===== src/rtl/uart_pkg.sv =====
// rtl/uart_pkg.sv - shared TX sequencer states and default FIFO widths for the uart host controller
package uart_pkg;

    typedef enum logic [1:0] {
        TX_IDLE      = 2'd0,
        TX_WAIT_BUSY = 2'd1,
        TX_WAIT_DONE = 2'd2
    } tx_state_e;

    localparam int DEF_TX_AW = 4;
    localparam int DEF_RX_AW = 4;

endpackage


===== src/rtl/uart_sync_fifo.sv =====
// rtl/uart_sync_fifo.sv - synchronous show-ahead byte FIFO with occupancy count
module uart_sync_fifo #(
    parameter int DW = 8,
    parameter int AW = 4
) (
    input  logic          clk,
    input  logic          rst,
    input  logic          push,
    input  logic [DW-1:0] push_data,
    input  logic          pop,
    output logic [DW-1:0] head_data,
    output logic          full,
    output logic          empty,
    output logic [AW:0]   level
);

    localparam int DEPTH = 1 << AW;
    localparam logic [AW:0] FULL_LEVEL = (AW+1)'(DEPTH);

    logic [DW-1:0] mem_q [DEPTH];
    logic [AW-1:0] wr_ptr_q, wr_ptr_d;
    logic [AW-1:0] rd_ptr_q, rd_ptr_d;
    logic [AW:0]   level_q, level_d;
    logic          do_push, do_pop;

    // A push into a full FIFO is accepted only when a pop frees the slot in the same cycle.
    always_comb begin
        do_pop   = pop && (level_q != '0);
        do_push  = push && ((level_q != FULL_LEVEL) || do_pop);
        wr_ptr_d = do_push ? wr_ptr_q + 1'b1 : wr_ptr_q;
        rd_ptr_d = do_pop  ? rd_ptr_q + 1'b1 : rd_ptr_q;
        level_d  = level_q;
        case ({do_push, do_pop})
            2'b10:   level_d = level_q + 1'b1;
            2'b01:   level_d = level_q - 1'b1;
            default: level_d = level_q;
        endcase
    end

    always_ff @(posedge clk or posedge rst) begin
        if (rst) begin
            wr_ptr_q <= '0;
            rd_ptr_q <= '0;
            level_q  <= '0;
        end else begin
            wr_ptr_q <= wr_ptr_d;
            rd_ptr_q <= rd_ptr_d;
            level_q  <= level_d;
        end
    end

    always_ff @(posedge clk) begin
        if (do_push) begin
            mem_q[wr_ptr_q] <= push_data;
        end
    end

    assign head_data = mem_q[rd_ptr_q];
    assign full      = (level_q == FULL_LEVEL);
    assign empty     = (level_q == '0);
    assign level     = level_q;

endmodule


===== src/rtl/uart_fifo_ctrl.sv =====
// rtl/uart_fifo_ctrl.sv - host-side uart controller: buffered, paced TX and RX capture with sticky flags
module uart_fifo_ctrl
    import uart_pkg::*;
#(
    parameter int TX_AW = DEF_TX_AW,
    parameter int RX_AW = DEF_RX_AW
) (
    input  logic         clk,
    input  logic         rst,
    input  logic         wr_en,
    input  logic [7:0]   wr_data,
    output logic         tx_full,
    output logic [TX_AW:0] tx_level,
    input  logic         rd_en,
    output logic [7:0]   rd_data,
    output logic         rx_empty,
    output logic [RX_AW:0] rx_level,
    output logic         rx_overrun,
    output logic         rx_error,
    input  logic         clr_flags,
    output logic         uart_transmit,
    output logic [7:0]   uart_tx_byte,
    input  logic         uart_is_transmitting,
    input  logic         uart_received,
    input  logic [7:0]   uart_rx_byte,
    input  logic         uart_recv_error
);

    tx_state_e  state_q, state_d;
    logic       transmit_q, transmit_d;
    logic [7:0] tx_byte_q, tx_byte_d;
    logic       overrun_q, overrun_d;
    logic       error_q, error_d;

    logic       tx_push, tx_pop, tx_empty;
    logic [7:0] tx_head;
    logic       rx_push, rx_full;

    assign tx_push = wr_en && !tx_full;
    assign rx_push = uart_received && !uart_recv_error;

    uart_sync_fifo #(.DW(8), .AW(TX_AW)) u_tx_fifo (
        .clk       (clk),
        .rst       (rst),
        .push      (tx_push),
        .push_data (wr_data),
        .pop       (tx_pop),
        .head_data (tx_head),
        .full      (tx_full),
        .empty     (tx_empty),
        .level     (tx_level)
    );

    uart_sync_fifo #(.DW(8), .AW(RX_AW)) u_rx_fifo (
        .clk       (clk),
        .rst       (rst),
        .push      (rx_push),
        .push_data (uart_rx_byte),
        .pop       (rd_en),
        .head_data (rd_data),
        .full      (rx_full),
        .empty     (rx_empty),
        .level     (rx_level)
    );

    // Issue is also held off while the uart still reports busy, so a request never lands mid-byte.
    always_comb begin
        state_d    = state_q;
        transmit_d = 1'b0;
        tx_byte_d  = tx_byte_q;
        tx_pop     = 1'b0;
        case (state_q)
            TX_IDLE: begin
                if (!tx_empty && !uart_is_transmitting) begin
                    tx_pop     = 1'b1;
                    tx_byte_d  = tx_head;
                    transmit_d = 1'b1;
                    state_d    = TX_WAIT_BUSY;
                end
            end
            TX_WAIT_BUSY: begin
                if (uart_is_transmitting) begin
                    state_d = TX_WAIT_DONE;
                end
            end
            TX_WAIT_DONE: begin
                if (!uart_is_transmitting) begin
                    state_d = TX_IDLE;
                end
            end
            default: state_d = TX_IDLE;
        endcase
    end

    // Set beats clear when both occur in the same cycle.
    always_comb begin
        overrun_d = (overrun_q && !clr_flags) || (rx_push && rx_full && !rd_en);
        error_d   = (error_q && !clr_flags) || uart_recv_error;
    end

    always_ff @(posedge clk or posedge rst) begin
        if (rst) begin
            state_q    <= TX_IDLE;
            transmit_q <= 1'b0;
            tx_byte_q  <= 8'h00;
            overrun_q  <= 1'b0;
            error_q    <= 1'b0;
        end else begin
            state_q    <= state_d;
            transmit_q <= transmit_d;
            tx_byte_q  <= tx_byte_d;
            overrun_q  <= overrun_d;
            error_q    <= error_d;
        end
    end

    assign uart_transmit = transmit_q;
    assign uart_tx_byte  = tx_byte_q;
    assign rx_overrun    = overrun_q;
    assign rx_error      = error_q;

endmodule


===== config.mk =====
export PLATFORM = ihp-sg13g2
export DESIGN_NAME = uart_fifo_ctrl
export DESIGN_NICKNAME = d
export VERILOG_FILES = /design/src/rtl/uart_pkg.sv /design/src/rtl/uart_sync_fifo.sv /design/src/rtl/uart_fifo_ctrl.sv
export SDC_FILE = /design/constraint.sdc
export NUM_CORES = 1
export LEC_CHECK = 0
export ABC_AREA = 1
export BUFFER_PORTS_ARGS = -buffer_cell sg13g2_buf_2
export CORE_ASPECT_RATIO = 1.1
export CORE_MARGIN = 24
export CORE_UTILIZATION = 40
export DETAILED_ROUTE_END_ITERATION = 8
export PLACE_DENSITY = 0.62
export SETUP_SLACK_MARGIN = 0.2
export SYNTH_ARGS = -nofsm -noshare
export SYNTH_HDL_FRONTEND = slang
export SYNTH_HIERARCHICAL = 1
export SYNTH_SLANG_ARGS = --single-unit

===== constraint.sdc =====
create_clock -name clk -period 2.35 [get_ports clk]
set_clock_uncertainty 0.2 [all_clocks]
set_input_delay 0.3525 -clock clk [delete_from_list [all_inputs] [get_ports clk]]
set_output_delay 0.3525 -clock clk [all_outputs]
set_load 0.1 [all_outputs]

==> flow_summary.yaml, run 1 <==
final_layout:
  nets: 2007
  antennaDiodeCount: 0
  syn2layout_area_growth_pct: 20.17
  drive_above_1_share_pct: 10.43
  utilization_pct: 48.66
timing:
  max_freq_ghz: 0.4843
  drv_fanout: 0
  relSlewSlack_pct: 84.55
  period_minus_slack_ns: 2.065
  rsz0062_at_grt: "yes"
  tightest_slew_ns: 0.3875
  fin_tns_setup_ns: 0
  post-route-period-util_pct: 87.86
  setup_viol: 0
  maxSlewViolCount: 0
  hold_viol_final: 0
synthesis:
  synth_area_leaders: "dfrbpq_1 57%, o21ai_1 10%, nand2_1 9.5%, nand3_1 4.8%, nand2b_1 3.9%"
  synth_commonest_cells: "332 x nand2_1, 295 x dfrbpq_1, 286 x o21ai_1, 134 x nand3_1, 110 x nand2b_1"
  netlist_area_sq_um: 25350
  yosysMostFrequentCell: "nand2_1"
  synth_top_area_share_pct: 57.02
  synth_cell_types: 27
  yosysTopAreaCell: "dfrbpq_1"
  netlist_instances: 1541
  ys_ff_latch: 295
  yosys_warnings: 5
  syn_area_per_cell_sq_um: 16.45
  ys_seq_area_share_pct: 57.02
  synth_top_flop_cell: "dfrbpq_1"
die:
  fp.dieW_microns: 288.0
  taps: 0
  placementRows: 69
  die-area_sq_um: 89860
  ioPinCount: 55
  die_h_microns: 312.0
  coreArea_sq_um: 62600
  initial_utilization_pct: 40.49
clock_tree:
  cts_root_buf: "buf_8"
  cts_max_path_buffers: 3
  clkTransAtPathRegs_ns: 0.03
  cts_tree: "done"
  cts_buffers: 46
  cts_sinks: 295
  clkLatencyLatePin_ns: 0.31
  htreeDepth: 3
placed_design:
  place.gp.congestion: 0.5228
  io_buffer_count: 54
  dp_hpwl_mm: 40.13
worst_setup_path:
  crit_fanout: 8
  critPathLaunchType: "input pin"
  worst_setup_path_end_kind: "flop"
  arrival_ns: 2.04
  critPathRequiredTime_ns: 2.33
  crit_type: "input pin to flop"
power:
  clkPwrFrac_pct: 19.9
  pwr-share-comb_pct: 29.8
  p_int_w: 0.01485
  switchingPower_w: 0.006380
  p_per_area_nw_per_um2: 697.2
  power.leakage_nw: 2164
  pwr-share-seq_pct: 50.3
  switching_share_pct: 30.04
  ir_drop_v: 0.01455
flow_run:
  maxCapViolations: 0
global_routing:
  grt_start_max_net_pins: 9
  grt_pass1_wl_mm: 78.71
  gr-usage-all-layers_pct: 7.370
  grt_overflow_total: 0
  first_global_vias: 11550
  grt_antenna_before_repair: 0
routing:
  drc_errors: 0
  drt-total-wl_mm: 51.75
  first_pass_iters: 4
  post_drt_wl_per_cell_microns: 26.07
  drt_iter0_drc: 566
  ant_nets: 0
  via_per_inst: 5.700
  vias: 11320
worst_hold_path:
  min_path_type: "input pin to flop"
run_status:
  status: "finished clean"
[per-stage QoR]
stage          setup WS, ns  hold slack (ns)  cell area (sq um)  power, W  instances
2_1_floorplan        0.2173          0.06557              27190   0.01479       1795
3_3_place_gp         0.3674          0.07557              28070   0.01663       1919
3_5_place_dp         0.3590          0.07862              28070   0.01675       1919
4_1_cts              0.2063          0.01481              30230   0.02108       1973
5_1_grt              0.1658          0.02427              30460   0.02223       1985
6_report             0.2852          0.05084              30460   0.02123       1985
[repair_timing]
action | in CTS | in global routing
hold buffers | 2 | 0
pin swaps | 2 | 7
endpoints found under the setup margin | 8 | 21
setup buffers | 2 | 12
resized for setup | 21 | 27
endpoints found under the hold margin | 2 | 0
[registers in the layout, indices dropped and copies added, names as in the netlist]
name,flops
state_q,2
rx_overrun,1
u_rx_fifo/mem_q,128
u_rx_fifo/rd_ptr_q,4
uart_transmit,1
u_tx_fifo/level,5
uart_tx_byte,8
u_tx_fifo/wr_ptr_q,4
u_tx_fifo/rd_ptr_q,4
u_tx_fifo/mem_q,128
u_rx_fifo/wr_ptr_q,4
rx_error,1
u_rx_fifo/level,5
[worst paths after layout]
check / start / endpoint / slack (ns) / cells past startpoint
max reg2reg: u_tx_fifo/level[0] / u_tx_fifo/mem_q[15][4] / 0.33 / 14
min in group asynchronous: rst / uart_transmit / 0.18 / 2
min: clr_flags / rx_overrun / 0.05 / 4
max: uart_is_transmitting / u_tx_fifo/mem_q[15][4] / 0.29 / 13
max in group asynchronous: rst / u_rx_fifo/wr_ptr_q[3] / 1.43 / 3
min reg2reg: u_tx_fifo/mem_q[4][6] / u_tx_fifo/mem_q[4][6] / 0.09 / 2
[cells in the final DEF, fill, tap and decap left out, types with 5 or more instances in the layout]
cell      instances
a21o_1            5
a21oi_1          52
a221oi_1         11
a22oi_1          20
buf_1           150
buf_16           42
buf_2            63
buf_4             9
buf_8            18
dfrbpq_1        294
inv_1            59
nand2_1         331
nand2_2          42
nand2b_1        110
nand3_1         134
nor2_1           33
nor2_2           13
nor2b_1           5
nor3_1            6
nor3_2           10
o21ai_1         286
tiehi           256
xnor2_1          18
[cell type report]
cell class	count	area [sq um]
Multi-Input combinational cell	1086	9629
Fill cell	3709	32140
Inverter	63	359.3
Clock inverter	1	5.443
Clock buffer	49	2027
Tie cell	256	1858
Sequential cell	295	14450
Timing Repair Buffer	235	2126
[power by group through the flow]
stage	logic (W)	clock network, W	registers, W
global placement	0.00591	0	0.0107
detailed placement	0.00601	0	0.0107
CTS	0.00612	0.00426	0.0107
finish	0.00633	0.00422	0.0107
floorplan	0.00393	0	0.0109
global route	0.00693	0.00444	0.0109
[per-layer routing]
layer	vias to the layer above	share of wire (%)	global-route usage (%)	wire length (microns)
Metal5	-	0	0	0
Metal4	0	2.6	0.1604	1355
Metal1	6009	-	-	-
Metal3	207	48	12.83	24820
Metal2	5099	49	16.88	25570
[worst max-delay path, cell delays in order]
cell and delay, ns:
dlygate4sd3_1 0.36, buf_2 0.09, nor2_2 0.07, nand2_2 0.07
inv_1 0.07, nand2b_2 0.10, nand2_2 0.13, buf_2 0.16
nor3_2 0.19, buf_1 0.12, nand2_2 0.07, buf_1 0.15
o21ai_1 0.11
[kinds of logic after synthesis]
kind of cell / count (synthesis) / share of synthesized area [%]
compound gates: 376 / 13.91
simple gates: 689 / 22.74
buf+inv: 158 / 5.033
flops: 295 / 57.02
mux: 3 / 0.2148
other cells: 2 / 0.05727
xor+xnor: 18 / 1.031
Note: power is estimated with default switching activity, not from simulation.
==> run 2: changes to the inputs <==
--- a/config.mk
+++ b/config.mk
@@ -11,7 +11,7 @@
 export CORE_MARGIN = 24
 export CORE_UTILIZATION = 40
 export DETAILED_ROUTE_END_ITERATION = 8
-export PLACE_DENSITY = 0.62
+export PLACE_DENSITY = 0.65
 export SETUP_SLACK_MARGIN = 0.2
 export SYNTH_ARGS = -nofsm -noshare
 export SYNTH_HDL_FRONTEND = slang
==> constraint.sdc (replaced) <==
create_clock -name clk -period 1.65 [get_ports clk]
set_clock_uncertainty 0.2 [all_clocks]
set_input_delay 0.2475 -clock clk [delete_from_list [all_inputs] [get_ports clk]]
set_output_delay 0.2475 -clock clk [all_outputs]
set_load 0.1 [all_outputs]
==> run 2 against run 1 <==
The flow now finishes with violations (negative setup slack). Register-to-register slack got worse by 0.58 ns. Hold slack lost 0.016 ns. Count of clock-buffer cells in the layout is the same. Cell area rose by 8.9%. Global-route usage rose by 0.22 points. First-iteration DRC count is 12% higher. Non-clock buffer count rose by 146. Flip-flop and latch count is the same. Sequential power grew 42%. Die area unchanged. Setup slack got worse by 0.55 ns. Clock power rose by 42%. Critical path type is now flop to output pin. Critical endpoint is now rd_data[3]. Largest power group unchanged. Highest routed layer is now Metal5.
==> flow_summary.yaml, run 2 (synthesized netlist as in run 1, its figures left out) <==
run_status:
  status: "finished with violations"
  violations: "negative setup slack"
timing:
  post-route-period-util_pct: 115.9
  maxSlewViolCount: 0
  drv_fanout: 0
  rsz0062_at_grt: "yes"
  layout_setup_ws_ns: -0.2622
  max_freq_ghz: 0.5230
  period_minus_slack_ns: 1.912
  hold_viol_final: 0
  holdWs_ns: 0.03444
  setup_viol: 151
  relSlewSlack_pct: 84.45
  tightest_slew_ns: 0.3899
clock_tree:
  clkTransAtPathRegs_ns: 0.03
  cts_root_buf: "buf_8"
  cts_buffers: 46
  clkLatencyLatePin_ns: 0.31
  htreeDepth: 3
  cts_sinks: 295
  cts_tree: "done"
  cts_max_path_buffers: 3
worst_setup_path:
  critPathRequiredTime_ns: 1.20
  r2r_start: "u_tx_fifo/level[1]"
  crit_type: "flop to output pin"
  critical_path.max_stage_delay_ns: 0.22
  crit_path_top_delay_cell: "dfrbpq_2"
  worst_setup_path_end_kind: "output pin"
  path_delay_family: "buffers and inverters"
  path_buf_inv: 4
  reg2reg_to: "state_q[0]"
  r2r_setup_slack_ns: -0.25
  path_depth: 8
  crit_fanout: 8
  crit_chain: "buf_1 -> nand2_2 -> inv_1 -> buf_8 -> a221oi_1 -> mux2_1 -> o21ai_1 -> buf_16"
  crit_end: "rd_data[3]"
  arrival_ns: 1.46
  critPathLaunchType: "flop"
  setup.worst_path.start: "u_rx_fifo/rd_ptr_q[0]"
  rr_worst_depth: 19
placed_design:
  place.gp.congestion: 0.4845
  dp_slack_ns: -0.004237
  io_buffer_count: 54
  dp_hpwl_mm: 39.89
  place_area_sq_um: 29130
  placed_cells: 1978
final_layout:
  fin_area_sq_um: 33170
  layout.cells.non_filler: 2131
  fillCellCount: 3446
  drive_above_1_share_pct: 18.49
  mostFrequentLayoutCells: "294 x nand2_1, 286 x o21ai_1, 282 x dfrbpq_1, 256 x tiehi, 170 x buf_1"
  syn2layout_area_growth_pct: 30.86
  final_common_cell: "nand2_1"
  nets: 2153
  antennaDiodeCount: 0
die:
  die_h_microns: 312.0
  fp.dieW_microns: 288.0
  coreArea_sq_um: 62600
  ioPinCount: 55
  placementRows: 69
  initial_utilization_pct: 40.49
  die-area_sq_um: 89860
  taps: 0
power:
  p_per_area_nw_per_um2: 960.8
  ir_drop_v: 0.02039
  power.leakage_nw: 2069
routing:
  ant_nets: 0
  post_drt_wl_per_cell_microns: 25.32
  vias: 12160
  drt_iter0_drc: 632
  via_per_inst: 5.707
  first_pass_iters: 5
  drc_errors: 0
  drt-total-wl_mm: 53.95
global_routing:
  grt_start_max_net_pins: 9
  grt_antenna_before_repair: 0
  grt_overflow_total: 0
  grt_pass1_wl_mm: 81.68
  grt_use_metal2_pct: 19.79
  grt_use_metal3_pct: 11.12
  grt-busiest-layer: "Metal2"
  gr-usage-all-layers_pct: 7.594
  grtUsagemetal4_pct: 0.4198
  first_global_vias: 11860
flow_run:
  maxCapViolations: 0
worst_hold_path:
  min_path_type: "input pin to flop"
-- run 2: cell types whose count changed in the layout (fill, tap and decap cells not counted), moves of 14 or more --
cell,change
buf_1,+20
nand2_1,-37
buf_4,+14
buf_8,+53
buf_2,+45
nand2_2,+37
-- run 2: area by class of cell --
type                       instances  area (sq um)  share of cell area [%]
tie                              256          1858                   5.602
inverter                          63         370.1                   1.116
clock buffer                      49          2027                   6.110
multi-input combinational       1086          9838                   29.66
sequential                       295         14480                   43.64
timing repair buffer             381          4594                   13.85
clock inverter                     1         5.443                 0.01641
-- run 2: where the power goes --
part	switching (W)	internal (W)
sequential	0.00120	0.0140
combinational	0.00614	0.00451
clock	0.00210	0.00391
-- run 2: through the flow --
| step | setup TNS, ns | util, % | total power (W) |
|---|---|---|---|
| after CTS | -4.784 | 51.99 | 0.03158 |
| after detailed placement | -0.005548 | 46.53 | 0.02498 |
| after floorplan | -28.68 | - | 0.02127 |
| final | -12.88 | 52.99 | 0.03187 |
| after global routing | -26.29 | 52.99 | 0.03334 |
| after global placement | 0 | 46.52 | 0.02475 |
-- run 2: worst min path at each step --
stage                                   to  slack (ns)  cells after the start              startpoint
floorplan           u_tx_fifo/mem_q[13][5]        0.07                      2  u_tx_fifo/mem_q[13][5]
global placement     u_rx_fifo/mem_q[0][6]        0.07                      2   u_rx_fifo/mem_q[0][6]
detailed placement   u_rx_fifo/mem_q[0][6]        0.08                      2   u_rx_fifo/mem_q[0][6]
CTS                  u_rx_fifo/mem_q[5][7]        0.02                      3         uart_rx_byte[7]
global route         u_rx_fifo/mem_q[2][2]        0.03                      3         uart_rx_byte[2]
finish               u_rx_fifo/mem_q[5][7]        0.03                      3         uart_rx_byte[7]
-- run 2: layer usage --
metal | wire length [microns] | share of wire, %
Metal4 | 2574 | 4.8
Metal3 | 21620 | 40
Metal2 | 29720 | 55
Metal5 | 29 | 0.054
-- run 2: what timing repair did --
item,in CTS,in global routing
endpoints found under the hold margin,11,2
endpoints found under the setup margin,207,289
gates cloned,0,0
setup buffers,63,32
hold buffers,8,2
pin swaps,40,30
resized for setup,120,79
-- run 2: worst register-to-register path: stages (launching register included) --
cell and delay (ns):
dfrbpq_2 0.18, nor2_2 0.07, nand3_1 0.12, inv_1 0.08, buf_2 0.09, buf_2 0.07, buf_1 0.07, buf_1 0.07
buf_1 0.07, buf_1 0.07, buf_1 0.07, buf_1 0.07, buf_1 0.06, buf_1 0.06, buf_1 0.06, buf_1 0.07
buf_1 0.07, buf_1 0.07, nor2b_2 0.10, nor3_1 0.04
